## src/rtl/encoder_4x2_seq.sv

```systemverilog
// Sequential 4-to-2 priority encoder: captures a request pattern once it has been
// stable for STABLE_CYCLES clocks and holds the code under a valid/ack handshake.
module encoder_4x2_seq #(
   parameter int STABLE_CYCLES = 4,
   parameter int CNT_W         = 8
) (
   input  logic       clk,
   input  logic       rst,
   input  logic [3:0] I,
   input  logic       ack,
   output logic       A,
   output logic       B,
   output logic       multi,
   output logic       valid,
   output logic       busy
);

   typedef enum logic [1:0] {IDLE, SETTLE, HOLD, RELEASE} state_t;

   localparam logic [CNT_W-1:0] LAST = CNT_W'(STABLE_CYCLES - 1);

   state_t           state, state_n;
   logic [3:0]       snap, snap_n;
   logic [CNT_W-1:0] cnt, cnt_n;
   logic             latch, release_code;
   logic [1:0]       code;
   logic             multi_hot;

   // Code is derived from the live inputs; it is only stored on the latch edge.
   always_comb begin
      if (I[3])      code = 2'd3;
      else if (I[2]) code = 2'd2;
      else if (I[1]) code = 2'd1;
      else           code = 2'd0;
      multi_hot = (I & (I - 4'd1)) != 4'd0;
   end

   always_comb begin
      state_n      = state;
      snap_n       = snap;
      cnt_n        = cnt;
      latch        = 1'b0;
      release_code = 1'b0;
      case (state)
         IDLE: begin
            if (I != 4'd0) begin
               if (STABLE_CYCLES == 1) begin
                  latch   = 1'b1;
                  state_n = HOLD;
               end else begin
                  snap_n  = I;
                  cnt_n   = CNT_W'(1);
                  state_n = SETTLE;
               end
            end
         end
         SETTLE: begin
            if (I == 4'd0) begin
               cnt_n   = '0;
               state_n = IDLE;
            end else if (I != snap) begin
               snap_n = I;
               cnt_n  = CNT_W'(1);
            end else if (cnt == LAST) begin
               latch   = 1'b1;
               cnt_n   = '0;
               state_n = HOLD;
            end else begin
               cnt_n = cnt + CNT_W'(1);
            end
         end
         HOLD: begin
            if (ack) begin
               release_code = 1'b1;
               state_n      = RELEASE;
            end
         end
         RELEASE: begin
            // Wait for the request to drop so a held line is never captured twice.
            if (I == 4'd0) state_n = IDLE;
         end
         default: state_n = IDLE;
      endcase
   end

   always_ff @(posedge clk) begin
      if (rst) begin
         state <= IDLE;
         snap  <= '0;
         cnt   <= '0;
         A     <= 1'b0;
         B     <= 1'b0;
         multi <= 1'b0;
         valid <= 1'b0;
         busy  <= 1'b0;
      end else begin
         state <= state_n;
         snap  <= snap_n;
         cnt   <= cnt_n;
         busy  <= (state_n != IDLE);
         if (latch) begin
            A     <= code[1];
            B     <= code[0];
            multi <= multi_hot;
            valid <= 1'b1;
         end else if (release_code) begin
            valid <= 1'b0;
         end
      end
   end

endmodule

```

## config.mk

```make
export PLATFORM = ihp-sg13g2
export DESIGN_NAME = encoder_4x2_seq
export DESIGN_NICKNAME = d
export VERILOG_FILES = /design/src/rtl/encoder_4x2_seq.sv
export SDC_FILE = /design/constraint.sdc
export NUM_CORES = 1
export LEC_CHECK = 0
export BUFFER_PORTS_ARGS = -buffer_cell sg13g2_buf_2
export CAP_MARGIN = 15
export CORE_MARGIN = 35
export CORE_UTILIZATION = 35
export CTS_CLUSTER_SIZE = 4
export DETAILED_ROUTE_END_ITERATION = 8
export PLACE_DENSITY = 0.56
export SETUP_SLACK_MARGIN = 0.4
export SLEW_MARGIN = 10
export SYNTH_ARGS = -nofsm -noshare
export SYNTH_HDL_FRONTEND = slang
export SYNTH_SLANG_ARGS = --single-unit
export TNS_END_PERCENT = 5
```

## constraint.sdc

```tcl
create_clock -name clk -period 1.1 [get_ports clk]
set_input_delay 0.055 -clock clk [delete_from_list [all_inputs] [get_ports clk]]
set_output_delay 0.055 -clock clk [all_outputs]
set_load 0.02 [all_outputs]
```

== Word level (Yosys, flattened, before mapping) ==
Index checks and enable logic that the tools add are counted.
Cells by class
  add/subtract/negate cells: 2
  equality and inequality tests: 8
  multiplexer cells: 27
  bitwise logic cells: 1
  reduce and logical (&&, ||, !) cells: 9
Operator list (count)
  $mux 8: 4
  $mux 2: 8
  $pmux 8 s2: 1
  $mux 4: 3
  $mux 1: 9
  $add 8x1->8 const B: 1
  $eq 8x2->1 const B: 1
  $pmux 2 s4: 1
  $pmux 4 s2: 1
  $reduce_bool 4->1: 2
  $ne 2x2->1 const B: 3
  $reduce_bool 2->1: 3
  $and 4x4->4: 1
  $eq 2x2->1 const B: 2
  $logic_not 4->1: 1
  $ne 4x4->1: 1
  $reduce_and 4->1: 1
  $sub 4x1->4 const B: 1
  $eq 2x1->1 const B: 1
  $logic_not 2->1: 1
  $reduce_and 2->1: 1
Storage, ports and cells
  bits in registers: 19
  input port bits: 7
  word-level logic and storage cells: 55

== Logic depth before layout (Yosys ltp) ==
  depth after elaboration: 6
  gate-level depth with buffers: 6

== Worst setup path before layout ==
Ideal clock, no wire load.
  path type: register to register
  from: register snap[1]
  to: register snap[0]
  library setup time: 0.122 ns
  arrival: 0.977 ns
  required time: 0.978 ns
  slack: 0.000 ns
  stages on the path, launching flop included: 6
  buffers on the path: 0
  clock period less this slack: 1.100 ns
  cell sequence: dfrbpq_1 xnor2_1 nand3_1 o21ai_1 mux2_1 nor2b_1
On the way
  longest elaborated chain between the ends: 3
Ends and longest elaborated chain
  start, declared: line 23  | logic [3:0] snap, snap_n;
  start signal, assigned: line 98  | snap <= snap_n;
  $ne 4x4->1: line 61  | end else if (I != snap) begin
  $ne 2x2->1 (no source line)
  $reduce_and 4->1 (no source line)
Every way passes these cells.
A chain may end at the register's enable or synchronous reset.

== Worst setup path after layout ==
  from: register snap[1]
  to: register cnt[7]
On the way
  longest elaborated chain between the ends: 4
Ends and longest elaborated chain
  $ne 4x4->1: line 61
  $mux 8: line 61
  $mux 8: line 58  | if (I == 4'd0) begin
  $pmux 8 s2: line 44  | case (state)
  end signal, assigned: line 99  | cnt <= cnt_n;
  end, declared: line 24  | logic [CNT_W-1:0] cnt, cnt_n;
Every way passes these cells.

==> qor.txt <==
Syn-to-layout area delta - 25.9%
Clock latency on the worst-skew pair - 190 ps
Worst-Margin Slew - 209 ps
Routed wl Metal4 - 56 microns
RePlAce Congestion - 0.478
Crit-path max FO - 5
Worst Hold Class - in -> reg
GRT Overall Usage - 2.37%
Mapped cell area - 1870 sq um
Largest net degree at the start of global routing - 9
Final setup vio count - 1
Worst Path Arrival - 1180 ps
XOR/XNOR Fraction of Synth Area - 7.00%
Slowest Stage Delay on Critical Path - 200 ps
Wl on Metal2 - 1800 microns
Wirelength, routed - 3430 microns
WP buf/inv - 2
Final Hold Violating Endpoints - 0
Cts hold-fix bufs - 0
Min-delay src - rst
Port bufs - 11
CTS H-tree depth - 2
Starting density of the core - 37.6%
Via density - 5.37
N_diodes - 0
Worst EP required - 1150 ps
Worst R2R End - cnt[7]$_SDFFE_PP0P_
Primary FF master, synth - dfrbpq_1
CP max-delay cell - dfrbpq_2
DRT iter0 DRCs - 49
Synthesized flop and latch total - 19
Die boundary width - 143 microns
Drt pass-1 iters - 4
Max-Cap Viols - 0
TAP cells - 0
TritonCTS Buffers - 5
Vias in the first global route - 877
Peak supply drop - 0.00217 V
Complex-gate fraction of the synthesized area - 11.0%
RR Startpoint - snap[1]$_SDFFE_PP0P_
IO Count - 12
# rows - 18
Clk_skew - 3.87 ps
Vias - 876
Critical-path cell list - xnor2_1 > nand3_1 > buf_2 > o21ai_1 > buf_1 > nand3_1 > a21oi_1
Slew margin rel. - 91.7%
Lkg Pwr - 169 nW
Fin util - 47.3%
Layout cell share with drive strength beyond 1 - 19.6%
Hold Path End - state[0]$_SDFF_PP0_
Final Max Tran Viols - 0
Synth Area per Inst - 17.1 sq um
TritonCTS clock tree - built
Nets - 171
Metal3 wire len - 1570 microns
Avg WL per Cell - 21.1 microns
Antenna-violating nets left - 0
Yosys synthesis warning count - 1
Flop2flop setup slack - -30 ps
Largest family of logic cells by synthesized area - simple AND/OR/NAND/NOR gates
Syn Inst Count - 109
Netlist cell types - 27
Fmax - 889 MHz
Clock sink count - 19
Clk pin slew, worst setup/hold paths - 40 ps
Number of antenna violations at the first check in global routing - 0
Post-synthesis mux area share - 2.92%
Total power per unit cell area - 591 nW/um^2
Delay-heaviest family, CP - buffers and inverters
CTS Root Cell - buf_4
Worst Path Class, Setup - reg -> reg
DRC viols - 0
Gr ovfl total - 0
Seq/Total Area, Yosys - 49.9%
Setup ws final - -25.2 ps
RSZ-0062 raised after global routing - true
Crit. End Element - flip-flop
Max-fanout violation count - 0
Top cell by count, worst path - nand3_1
Post-synthesis simple-gate area fraction - 25.4%
Crit path launch type - flip-flop
Failing checks - setup timing
Cell Area, Placed - 2160 sq um
Status - finished, violations left
First-pass GRT wire length - 5260 microns
Cells on worst reg2reg path - 7
Highest Signal Layer - Metal4
DP HPWL - 2520 microns
Core area - 4960 sq um
Fin crit period - 1130 ps
Die ar. - 20400 sq um
Hold Path Cell Cnt - 2
Die H - 143 microns
Final worst path period share - 102%
CTS Buffer Depth - 2
Post-route cell area - 2350 sq um
[per-layer routing]
metal	global-route usage (%)	vias up
Metal5	0	-
Metal4	0	0
Metal3	4.10	10
Metal2	5.52	379
Metal1	-	487
[worst max-delay path by stage]
stage	start	endpoint	slack, ps	cells after the start
after floorplan	snap[0]$_SDFFE_PP0P_	snap[1]$_SDFFE_PP0P_	5	5
after global placement	cnt[7]$_SDFFE_PP0P_	state[0]$_SDFF_PP0_	30	5
after detailed placement	snap[0]$_SDFFE_PP0P_	snap[2]$_SDFFE_PP0P_	-10	5
after CTS	snap[1]$_SDFFE_PP0P_	snap[2]$_SDFFE_PP0P_	40	7
after global routing	snap[3]$_SDFFE_PP0P_	cnt[7]$_SDFFE_PP0P_	-100	6
final	snap[1]$_SDFFE_PP0P_	cnt[7]$_SDFFE_PP0P_	-30	7
[kinds of logic after synthesis]
kind of cell | count (synthesis)
other | 1
AND/OR/NAND/NOR | 52
buffers and inverters | 4
flip-flops | 19
multiplexers | 3
XOR/XNOR | 9
AO/OA/AOI/OAI | 21
[area by class of cell]
cell class	count	area [sq um]
Tie cell	19	138
Clock inverter	1	5.44
Multi-Input combinational cell	85	885
Fill cell	318	2620
Sequential cell	19	938
Timing Repair Buffer	32	298
Clock buffer	5	72.6
Inverter	2	10.9
[power by group]
group          internal (mW)  switching (mW)  total, mW
logic                 0.0472          0.0543      0.101
registers              0.951         0.00694      0.958
clock network          0.170           0.159      0.329
total                   1.17           0.220       1.39
[synth_stat cells, types with 2 or more instances]
cell	instances	share of area [%]
inv_1	2	0.58
nand2b_1	5	2.4
a21o_1	2	1.4
a21oi_1	11	5.4
nand4_1	3	1.8
nor2b_1	5	2.4
mux2_1	3	2.9
nand3_1	6	2.9
dfrbpq_1	19	50
nand2_1	9	3.5
or4_1	2	1.6
xnor2_1	4	3.1
nor3_1	4	1.9
nor2_1	12	4.7
xor2_1	5	3.9
o21ai_1	6	2.9
[placed cells by master (no fill, tap or decap), types with 4 or more instances in the layout]
master	instances
a21oi_1	11
buf_1	15
buf_2	14
buf_4	6
dfrbpq_1	15
dfrbpq_2	4
nand2_1	9
nand2b_1	5
nand3_1	6
nor2_1	12
nor2b_1	5
o21ai_1	6
tiehi	19
xnor2_1	4
xor2_1	5
[per-stage QoR]
| step | setup WS (ps) | TNS (ps) | std cells | power, mW | hold WS [ps] |
|---|---|---|---|---|---|
| 2_1_floorplan | 4.91 | 0 | 127 | 1.03 | 108 |
| 3_3_place_gp | 30.1 | 0 | 149 | 1.06 | 246 |
| 3_5_place_dp | -10.3 | -21.2 | 149 | 1.06 | 245 |
| 4_1_cts | 36.3 | 0 | 158 | 1.39 | 45.6 |
| 5_1_grt | -96.6 | -332 | 163 | 1.45 | 55.0 |
| 6_report | -25.2 | -25.2 | 163 | 1.39 | 48.9 |
[repair_timing]
item	CTS	global route
endpoints found under the setup margin	19	19
gates resized for setup	3	8
setup buffers	3	5
pin swaps	4	12
[state kept, by name (all words and copies together), names as in the netlist]
register	count
A	1
B	1
busy	1
cnt	8
multi	1
snap	4
state	2
valid	1
Note: power is estimated with default switching activity, not from simulation.
